File: src/rtl/ldl_cdc_bus_sched.sv
`default_nettype none
// ============================================================================
// ldl_cdc_bus_sched : round-robin scheduler sharing one toggle-handshake CDC link
// Revision 1.0
// ============================================================================
module ldl_cdc_bus_sched #(
   parameter int N       = 4,
   parameter int WIDTH   = 8,
   parameter int TIMEOUT = 1023,
   localparam int IDW    = (N > 1) ? $clog2(N) : 1
) (
   input  logic                 clk,
   input  logic                 rst_n,
   input  logic [N-1:0]         req_valid,
   input  logic [N*WIDTH-1:0]   req_data,
   output logic [N-1:0]         req_ready,
   output logic [IDW+WIDTH-1:0] link_data,
   output logic                 link_tgl,
   input  logic                 link_ack_tgl,
   output logic                 busy,
   output logic [IDW-1:0]       grant_id,
   output logic                 err_timeout
);

   localparam int              CNTW     = (TIMEOUT > 0) ? $clog2(TIMEOUT + 1) : 1;
   localparam logic [CNTW-1:0] CNT_MAX  = CNTW'(TIMEOUT);
   localparam logic [CNTW-1:0] CNT_LAST = CNTW'(TIMEOUT - 1);

   typedef enum logic [0:0] {S_IDLE = 1'b0, S_WAIT = 1'b1} state_t;

   state_t                 state_q, state_d;
   logic [IDW-1:0]         ptr_q, ptr_d;
   logic                   tgl_q, tgl_d;
   logic [IDW+WIDTH-1:0]   data_q, data_d;
   logic [IDW-1:0]         gid_q, gid_d;
   logic                   busy_q, busy_d;
   logic                   err_q, err_d;
   logic [CNTW-1:0]        cnt_q, cnt_d;

   logic                   link_ready;
   logic                   found;
   logic [IDW-1:0]         winner;
   logic [IDW:0]           idx;
   logic [WIDTH-1:0]       sel_data;

   assign link_ready = (link_ack_tgl == tgl_q);

   // Scan ptr, ptr+1, ... modulo N; first valid requester wins.
   always_comb begin
      found  = 1'b0;
      winner = '0;
      idx    = '0;
      for (int i = 0; i < N; i++) begin
         idx = {1'b0, ptr_q} + (IDW+1)'(i);
         if (idx >= (IDW+1)'(N)) idx = idx - (IDW+1)'(N);
         if (!found && req_valid[idx[IDW-1:0]]) begin
            found  = 1'b1;
            winner = idx[IDW-1:0];
         end
      end
   end

   always_comb begin
      sel_data = '0;
      for (int k = 0; k < N; k++) begin
         if (winner == IDW'(k)) sel_data = req_data[k*WIDTH +: WIDTH];
      end
   end

   always_comb begin
      state_d   = state_q;
      ptr_d     = ptr_q;
      tgl_d     = tgl_q;
      data_d    = data_q;
      gid_d     = gid_q;
      busy_d    = busy_q;
      err_d     = err_q;
      cnt_d     = cnt_q;
      req_ready = '0;
      case (state_q)
         S_IDLE: begin
            // rst_n gating keeps the grant strobe quiet while reset is held.
            if (rst_n && link_ready && found) begin
               req_ready[winner] = 1'b1;
               data_d  = {winner, sel_data};
               tgl_d   = ~tgl_q;
               gid_d   = winner;
               ptr_d   = (winner == IDW'(N - 1)) ? '0 : winner + 1'b1;
               busy_d  = 1'b1;
               cnt_d   = '0;
               state_d = S_WAIT;
            end
         end
         S_WAIT: begin
            if (link_ready) begin
               busy_d  = 1'b0;
               state_d = S_IDLE;
            end else begin
               if (cnt_q != CNT_MAX) cnt_d = cnt_q + 1'b1;
               if ((TIMEOUT != 0) && (cnt_q == CNT_LAST)) err_d = 1'b1;
            end
         end
         default: state_d = S_IDLE;
      endcase
   end

   always_ff @(posedge clk or negedge rst_n) begin
      if (!rst_n) begin
         state_q <= S_IDLE;
         ptr_q   <= '0;
         tgl_q   <= 1'b0;
         data_q  <= '0;
         gid_q   <= '0;
         busy_q  <= 1'b0;
         err_q   <= 1'b0;
         cnt_q   <= '0;
      end else begin
         state_q <= state_d;
         ptr_q   <= ptr_d;
         tgl_q   <= tgl_d;
         data_q  <= data_d;
         gid_q   <= gid_d;
         busy_q  <= busy_d;
         err_q   <= err_d;
         cnt_q   <= cnt_d;
      end
   end

   assign link_data   = data_q;
   assign link_tgl    = tgl_q;
   assign busy        = busy_q;
   assign grant_id    = gid_q;
   assign err_timeout = err_q;

endmodule
`default_nettype wire

File: config.mk
export PLATFORM = asap7
export DESIGN_NAME = ldl_cdc_bus_sched
export DESIGN_NICKNAME = d
export VERILOG_FILES = /design/src/rtl/ldl_cdc_bus_sched.sv
export SDC_FILE = /design/constraint.sdc
export NUM_CORES = 1
export LEC_CHECK = 0
export BUFFER_PORTS_ARGS = -buffer_cell BUFx2_ASAP7_75t_R
export CAP_MARGIN = 10
export CORE_MARGIN = 2.5
export CORE_UTILIZATION = 55
export CORNER = WC
export CTS_BUF_LIST = BUFx16f_ASAP7_75t_R
export DETAILED_ROUTE_END_ITERATION = 8
export PLACE_DENSITY_LB_ADDON = 0.15
export SYNTH_ARGS = -nofsm -noshare
export SYNTH_HDL_FRONTEND = slang
export SYNTH_SLANG_ARGS = --single-unit
File: constraint.sdc
# times in ps, capacitances in fF
create_clock -name clk -period 659 [get_ports clk]
set_input_delay 131.8 -clock clk [delete_from_list [all_inputs] [get_ports clk]]
set_output_delay 131.8 -clock clk [all_outputs]
set_load 5 [all_outputs]
==> flow_summary.json, run 1 <==
{
  "dp_hpwl_microns": 547,
  "cp_max_fo": 13,
  "hold_class": "register to register",
  "dr.pass1.iters": 4,
  "syn_inst": 223,
  "synth.distinct_cells": 33,
  "yosysWarnings": 1,
  "ios": 58,
  "path_class": "register to primary output",
  "tritoncts": "built",
  "period_share": 0.881,
  "rsz0062_at_grt": "no",
  "core.rowCount": 27,
  "p_per_area_nw_per_um2": 5770,
  "place_congestion": 0.549,
  "drive_above_1_share": 0.425,
  "synth_seq_cells": 26,
  "fin_nets": 340,
  "port_buffers": 57,
  "die-area_sq_um": 158,
  "tns_ps": 0,
  "end_kind": "primary output",
  "num_vias": 2219,
  "ctsLongestPathBuffers": 2,
  "max_freq_mhz": 1720,
  "post-route-drc-count": 0,
  "cts-resized-gates": 0,
  "dieWidth_microns": 12.6,
  "tightest_slew_ps": 169,
  "grt_usage": 0.0483,
  "grt_max_degree": 28,
  "clk_latency_ps": 50,
  "hold_slack_ps": 85.8,
  "maxCapViolations": 0,
  "detail_route.vias_per_cell": 6.29,
  "fp.dieH_microns": 12.6,
  "syn_to_final_growth_pct": 22.0,
  "grt_overflow": 0,
  "cts-root-buf": "BUFx16f",
  "ir_drop_uv": 1410,
  "report.final.setup_viol": 0,
  "seq_area_frac_synth": 0.312,
  "p_leak_uw": 0.367,
  "cts-htree-levels": 1,
  "cp.required_ps": 527,
  "wl_microns": 641,
  "clock_skew_ps": 1.79,
  "grt_pass1_wl_mm": 1.03,
  "start_util": 0.577,
  "cts_buffers": 3,
  "report.final.slew_viol_count": 0,
  "syn_area_per_cell_sq_um": 0.142,
  "ant_nets": 0,
  "num_antenna_cells": 0,
  "cts_setup_buffers": 0,
  "first_global_vias": 2092,
  "drt-initial-drc-count": 104,
  "worstPathArrival_ps": 449,
  "routedWlPerCell_microns": 1.82,
  "hold_viol_final": 0,
  "cp-start-kind": "register",
  "hold_buffers": 0,
  "outcome": "complete, no violations",
  "coreArea_sq_um": 54.7,
  "synth_area_sq_um": 31.6,
  "clkSlewWorstSetupHoldPaths_ps": 15,
  "relSlewSlack": 0.472,
  "numClockSinks": 26,
  "min_period_ps": 580
}
==> worst max-delay path, cell delays in order, from the launching register on <==
cell and delay (ps):
DFFASRHQNx1 129, INVx2 31, AO211x2 68, AO22x1 72
AND3x1 51, BUFx2 43
==> per-stage QoR <==
step	cell area (sq um)	power [uW]	setup WS, ps	utilization	instances
after detailed placement	37.5	187	110	0.686	350
after global routing	38.5	231	65.4	0.704	353
after global placement	37.5	186	115	0.686	350
after floorplan	32.7	168	157	-	248
after CTS	38.5	224	77.7	0.704	353
final	38.5	222	78.5	0.704	353
==> power by group <==
group | switching, uW | internal [uW] | total (uW) | leakage, uW
clock network | 11.8 | 24.7 | 36.5 | 0.0212
logic | 71.5 | 55.3 | 127 | 0.290
registers | 9.94 | 48.4 | 58.4 | 0.0558
total | 93.3 | 128 | 222 | 0.367
==> cell type report <==
| cell class | count | area [sq um] |
|---|---|---|
| timing repair buffer | 65 | 4.75 |
| inverter | 46 | 2.03 |
| sequential | 26 | 9.86 |
| multi-input combinational | 133 | 18.2 |
| fill | 290 | 16.2 |
| tie | 26 | 1.14 |
| tap | 54 | 1.57 |
| clock buffer | 3 | 0.962 |
==> sequential cells by signal (all words and copies together), names as in the netlist <==
name         cells
link_data       10
err_timeout      1
cnt_q           10
state_q          1
ptr_q            2
busy             1
link_tgl         1
==> cells by family after synthesis <==
kind of cell	after synthesis	synth area share
compound gates	64	0.330
buf+inv	63	0.110
simple gates	59	0.195
flops	26	0.312
xor+xnor	10	0.0508
other cells	1	0.00139
==> placed cells by master (no fill, tap or decap) <==
cell type / instances
AND3x1: 12
XOR2x2: 5
INVx2: 1
OAI21x1: 3
AOI221x1: 2
NOR2x1: 2
AO211x2: 10
XNOR2x2: 5
NAND3x1: 1
NAND2x1: 9
DFFASRHQNx1: 26
AND2x2: 16
AO221x2: 2
OR3x1: 3
OR5x1: 3
AO21x1: 10
BUFx2: 64
AO221x1: 13
NAND3x2: 3
BUFx16f: 3
OA21x2: 2
OA211x2: 2
TIEHIx1: 26
BUFx3: 1
AOI21x1: 5
AOI211x1: 3
OR4x1: 4
AND4x1: 4
AND2x4: 2
AO31x2: 11
INVx1: 45
AO22x1: 1
==> cell usage after synthesis, drive strengths merged <==
master | n | area, sq um
AND2 | 18 | 1.69
AND3 | 12 | 1.05
AND4 | 4 | 0.408
AO21 | 10 | 0.875
AO211 | 10 | 2.33
AO22 | 1 | 0.131
AO221 | 15 | 2.22
AO31 | 11 | 2.57
AOI21 | 5 | 0.583
AOI211 | 3 | 0.525
AOI221 | 2 | 0.408
BUF | 17 | 1.44
DFFASRHQN | 26 | 9.86
INV | 46 | 2.03
NAND2 | 9 | 0.787
NAND3 | 4 | 1.04
NOR2 | 2 | 0.175
OA21 | 2 | 0.204
OA211 | 2 | 0.233
OAI21 | 3 | 0.350
OR3 | 3 | 0.262
OR4 | 4 | 0.408
OR5 | 3 | 0.350
TIEHI | 1 | 0.0437
XNOR2 | 5 | 0.802
XOR2 | 5 | 0.802
==> metal layers <==
layer / part of all wire / up-vias / wire length [microns] / global-route usage
M5: 0.037 / 0 / 24 / 0.0158
M7: 0 / - / 0 / 0
M2: 0.34 / 1175 / 220 / 0.0910
M3: 0.48 / 117 / 305 / 0.0963
M6: 0 / 0 / 0 / 0
M1: - / 897 / - / -
M4: 0.14 / 30 / 90 / 0.0324
==> worst paths after layout <==
| kind | start | to | slack [ps] | cells past startpoint |
|---|---|---|---|---|
| max | ptr_q[1] | req_ready[1] | 79 | 5 |
| max in group asynchronous | rst_n | cnt_q[3] | 487 | 2 |
| max reg2reg | link_tgl | cnt_q[8] | 205 | 6 |
| min | cnt_q[9] | cnt_q[9] | 86 | 1 |
| min in group asynchronous | rst_n | link_data[7] | 136 | 2 |
| min reg2reg | cnt_q[9] | cnt_q[9] | 86 | 1 |
(Power assumes the default switching activity.)
==> run 2: changes to the inputs <==
Settings changed: CORE_UTILIZATION 55 to 40.
==> run 2 against run 1 <==
Final cell count rose by 3.4%. Total power is 0.64% higher. First-iteration DRC count shrank 59%. Sequential power fell by 0.7%. Combinational power is essentially flat. Clock-buffer cell count did not move. Critical path type unchanged. Clock skew increased by 0.54 ps. Hold slack got worse by 1.3 ps. Wire length is 2.3% higher. Setup slack got worse by 2.8 ps. Critical path depth did not move.
==> flow_summary.json, run 2 (synthesized netlist as in run 1, its figures left out) <==
{
  "outcome": "complete, no violations",
  "port_buffers": 57,
  "hold_viol_final": 0,
  "layout_setup_ws_ps": 75.7,
  "period_share": 0.885,
  "grt_max_degree": 27,
  "grt_overflow": 0,
  "maxCapViolations": 0,
  "slowest_delay_ps": 130,
  "cts_setup_buffers": 0,
  "path_delay_family": "compound AO/OA/AOI/OAI gates",
  "wl_microns": 656,
  "tightest_slew_ps": 175,
  "report.final.slew_viol_count": 0,
  "clkPwrFrac": 0.169,
  "rsz0062_at_grt": "no",
  "tritoncts": "built",
  "min_period_ps": 583,
  "num_antenna_cells": 0,
  "dr.pass1.iters": 2,
  "max_freq_mhz": 1710,
  "final_cell_mix": "BUFx2 (66), INVx1 (45), DFFASRHQNx1 (26), TIEHIx1 (26), AND2x2 (16)",
  "routedWlPerCell_microns": 1.80,
  "worstPathArrival_ps": 451,
  "swShare": 0.422,
  "num_vias": 2158,
  "hold_class": "register to register",
  "p_leak_uw": 0.369,
  "ir_drop_uv": 1180,
  "dp_slack_ps": 106,
  "end_kind": "primary output",
  "p_per_area_nw_per_um2": 5740,
  "intPower_uw": 129,
  "power.total_uw": 223,
  "fin_cells": 365,
  "grt_pass1_wl_mm": 1.07,
  "first_global_vias": 2087,
  "switching_power_uw": 94.2,
  "clkSlewWorstSetupHoldPaths_ps": 16,
  "clk_latency_ps": 52,
  "cp-start-kind": "register",
  "post-route-drc-count": 0,
  "place_area_sq_um": 37.9,
  "cp_max_fo": 13,
  "cts-htree-levels": 1,
  "numClockSinks": 26,
  "report.final.setup_viol": 0,
  "detail_route.vias_per_cell": 5.91,
  "ant_nets": 0,
  "dieWidth_microns": 13.9,
  "core.rowCount": 32,
  "drive_above_1_share": 0.429,
  "num-fill-cells": 436,
  "place_inst": 361,
  "start_util": 0.415,
  "drt-initial-drc-count": 43,
  "grt_usage": 0.0419,
  "ios": 58,
  "clock_skew_ps": 2.33,
  "coreArea_sq_um": 76.0,
  "fp.dieH_microns": 13.9,
  "layout_commonest_cell": "BUFx2",
  "p_seq_frac": 0.260,
  "cts-resized-gates": 0,
  "cts_buffers": 3,
  "hold_buffers": 0,
  "place_congestion": 0.505,
  "ctsLongestPathBuffers": 2,
  "relSlewSlack": 0.454,
  "path_class": "register to primary output",
  "dp_hpwl_microns": 568,
  "stdcell_area_sq_um": 38.9,
  "fin_nets": 341,
  "die-area_sq_um": 193,
  "critPathSlowestCell": "DFFASRHQNx1",
  "cts-root-buf": "BUFx16f",
  "syn_to_final_growth_pct": 23.3,
  "comb_power_share": 0.571,
  "critical_path.cell_chain": "INVx2 -> AO211x2 -> AO22x1 -> AND3x1 -> BUFx2",
  "cp_num_buf_inv": 2,
  "cp.required_ps": 527,
  "tns_ps": 0
}
[run 2: worst paths after layout]
| path | startpoint | cells past startpoint | slack, ps | end |
|---|---|---|---|---|
| setup reg to reg | ptr_q[0] | 6 | 217 | link_data[1] |
| setup / recovery | ptr_q[1] | 5 | 76 | req_ready[1] |
| min in group asynchronous | rst_n | 2 | 136 | busy |
| hold reg to reg | cnt_q[9] | 1 | 84 | cnt_q[9] |
| max in group asynchronous | rst_n | 2 | 483 | cnt_q[2] |
| hold / removal | cnt_q[9] | 1 | 84 | cnt_q[9] |
[run 2: layout make-up]
class	instances	area (sq um)	share of cell area
inverters	46	2.03	0.0521
clock buffers	3	0.962	0.0247
flip-flops and latches	26	9.86	0.253
repair buffers	66	4.81	0.124
tie cells	26	1.14	0.0292
well taps	64	1.87	0.0480
multi-input cells	133	18.2	0.468
clock inverters	1	0.0583	0.00150
[run 2: worst reg2reg max path, stage delays in order (launching register included)]
cell,delay (ps)
DFFASRHQNx1,133
AND3x1,44
AOI221x1,26
BUFx2,79
AND4x1,61
AO21x1,29
AO211x2,39
[run 2: metrics by stage]
step,hold slack [ps],utilization
CTS,85.3,0.512
global route,86.9,0.512
floorplan,80.8,-
global placement,84.9,0.498
detailed placement,85.3,0.498
finish,84.4,0.512
[run 2: power by group through the flow]
stage / Sequential [uW] / Combinational, uW / Clock, uW
3_5_place_dp: 58.6 / 130 / 0
2_1_floorplan: 55.1 / 113 / 0
3_3_place_gp: 58.5 / 129 / 0
6_report: 58.0 / 128 / 37.8
5_1_grt: 59.2 / 135 / 39.6
4_1_cts: 58.2 / 130 / 38.2
[run 2: per-layer routing]
metal,vias to the layer above,share of wire,GRT usage,wire (microns)
M1,902,-,-,-
M2,1113,0.35,0.0781,232
M3,110,0.48,0.0836,312
M4,33,0.13,0.0275,82
M5,0,0.043,0.0155,28
M6,0,0,0,0
M7,-,0,0,0
==> run 3: changes to the inputs <==
Settings changed: CORE_UTILIZATION 40 to 25.
==> run 3 against run 2 <==
Critical path depth stayed put. Setup slack worse by 6.9 ps. Via count increased by 2.2%. Global-route usage is 0.77 points lower. Fmax down 1.2%. First-iteration DRC count up 130%. Critical path type unchanged.
==> flow_summary.json, run 3 (synthesized netlist as in run 1, its figures left out) <==
{
  "layout_commonest_cell": "BUFx2",
  "cp-startpoint": "ptr_q[1]",
  "core.rowCount": 40,
  "tritoncts": "built",
  "hold_buffers": 0,
  "drive_above_1_share": 0.430,
  "wl_microns": 741,
  "p_seq_frac": 0.257,
  "end_kind": "primary output",
  "critPathSlowestCell": "DFFASRHQNx1",
  "fin_nets": 342,
  "clock_skew_ps": 2.72,
  "worstPathArrival_ps": 458,
  "fin_util": 0.327,
  "syn_to_final_growth_pct": 25.0,
  "ant_nets": 0,
  "dr.pass1.iters": 3,
  "clk_latency_ps": 52,
  "rsz0062_at_grt": "no",
  "numClockSinks": 26,
  "clkSlewWorstSetupHoldPaths_ps": 17,
  "report.final.slew_viol_count": 0,
  "die-area_sq_um": 264,
  "drt-initial-drc-count": 99,
  "dieWidth_microns": 16.2,
  "cts_buffers": 3,
  "maxCapViolations": 0,
  "place_inst": 378,
  "swShare": 0.425,
  "hold_viol_final": 0,
  "path_class": "register to primary output",
  "num-fill-cells": 607,
  "place_congestion": 0.518,
  "start_util": 0.261,
  "grt_usage": 0.0342,
  "r2r_slack_ps": 191,
  "outcome": "complete, no violations",
  "cts-root-buf": "BUFx16f",
  "cp-start-kind": "register",
  "max_freq_mhz": 1690,
  "grt_overflow": 0,
  "min_period_ps": 590,
  "tightest_slew_ps": 179,
  "reg2reg_to": "cnt_q[8]",
  "dp_hpwl_microns": 633,
  "intPower_uw": 130,
  "fin_cells": 382,
  "first_global_vias": 2103,
  "tns_ps": 0,
  "power.total_uw": 226,
  "critical_path.cell_chain": "INVx2 -> AO211x2 -> AO22x1 -> AND3x1 -> BUFx2",
  "period_share": 0.896,
  "grt_max_degree": 27,
  "r2r-start": "link_tgl",
  "comb_power_share": 0.572,
  "relSlewSlack": 0.440,
  "num_vias": 2206,
  "grt_pass1_wl_mm": 1.14,
  "ctsLongestPathBuffers": 2,
  "hold_class": "register to register",
  "final_cell_mix": "BUFx2 (67), INVx1 (45), DFFASRHQNx1 (26), TIEHIx1 (26), AND2x2 (16)",
  "switching_power_uw": 96.0,
  "cts_setup_buffers": 0,
  "cp.required_ps": 527,
  "cts-resized-gates": 0,
  "coreArea_sq_um": 121,
  "fp.dieH_microns": 16.2,
  "cts-htree-levels": 1,
  "hold_slack_ps": 84.4,
  "clkPwrFrac": 0.171,
  "post-route-drc-count": 0,
  "num_antenna_cells": 0,
  "detail_route.vias_per_cell": 5.77,
  "p_leak_uw": 0.370,
  "cp_max_fo": 13,
  "slowest_delay_ps": 133,
  "report.final.setup_viol": 0,
  "crit_path_end": "req_ready[1]",
  "p_per_area_nw_per_um2": 5720,
  "reg2reg_depth": 6,
  "ios": 58,
  "ir_drop_uv": 2830,
  "routedWlPerCell_microns": 1.94,
  "port_buffers": 57
}
[run 3: final cells by class]
class	count	area (sq um)	share of cell area
multi-input cells	133	18.2	0.461
repair buffers	67	4.88	0.124
tie cells	26	1.14	0.0288
well taps	80	2.33	0.0591
clock buffers	3	0.962	0.0244
clock inverters	1	0.0729	0.00185
inverters	46	2.03	0.0513
flip-flops and latches	26	9.86	0.250
[run 3: worst min path at each step]
stage | from | end | slack, ps | cells after the start
after global routing | cnt_q[9] | cnt_q[9] | 87 | 1
after global placement | cnt_q[9] | cnt_q[9] | 85 | 1
final | cnt_q[9] | cnt_q[9] | 84 | 1
after detailed placement | cnt_q[9] | cnt_q[9] | 84 | 1
after CTS | cnt_q[9] | cnt_q[9] | 85 | 1
after floorplan | cnt_q[9] | cnt_q[9] | 81 | 1
[run 3: power by group through the flow]
stage / logic [uW] / registers (uW) / clock network [uW]
finish: 129 / 58.1 / 38.6
CTS: 132 / 58.3 / 38.9
floorplan: 113 / 55.1 / 0
global route: 137 / 59.2 / 40.4
detailed placement: 132 / 58.6 / 0
global placement: 131 / 58.9 / 0
[run 3: stage by stage]
stage	cell area [sq um]	worst slack, ps
5_1_grt	39.5	49.5
4_1_cts	39.5	65.2
3_3_place_gp	38.4	109
3_5_place_dp	38.4	102
2_1_floorplan	32.7	157
6_report	39.5	68.9
[run 3: critical path: cells and delay by family, from the launching register on]
family | cells | cell delay [ps]
DFF | 1 | 133
buffers and inverters | 2 | 74
and+or+nand+nor | 1 | 52
AOI/OAI and AO/OA | 2 | 145
[run 3: metal layers]
layer	wire, microns	vias to the layer above	GRT usage
M5	44	0	0.0148
M6	0	0	0
M2	267	1194	0.0643
M4	101	27	0.0268
M7	0	-	0
M1	-	903	-
M3	329	82	0.0629
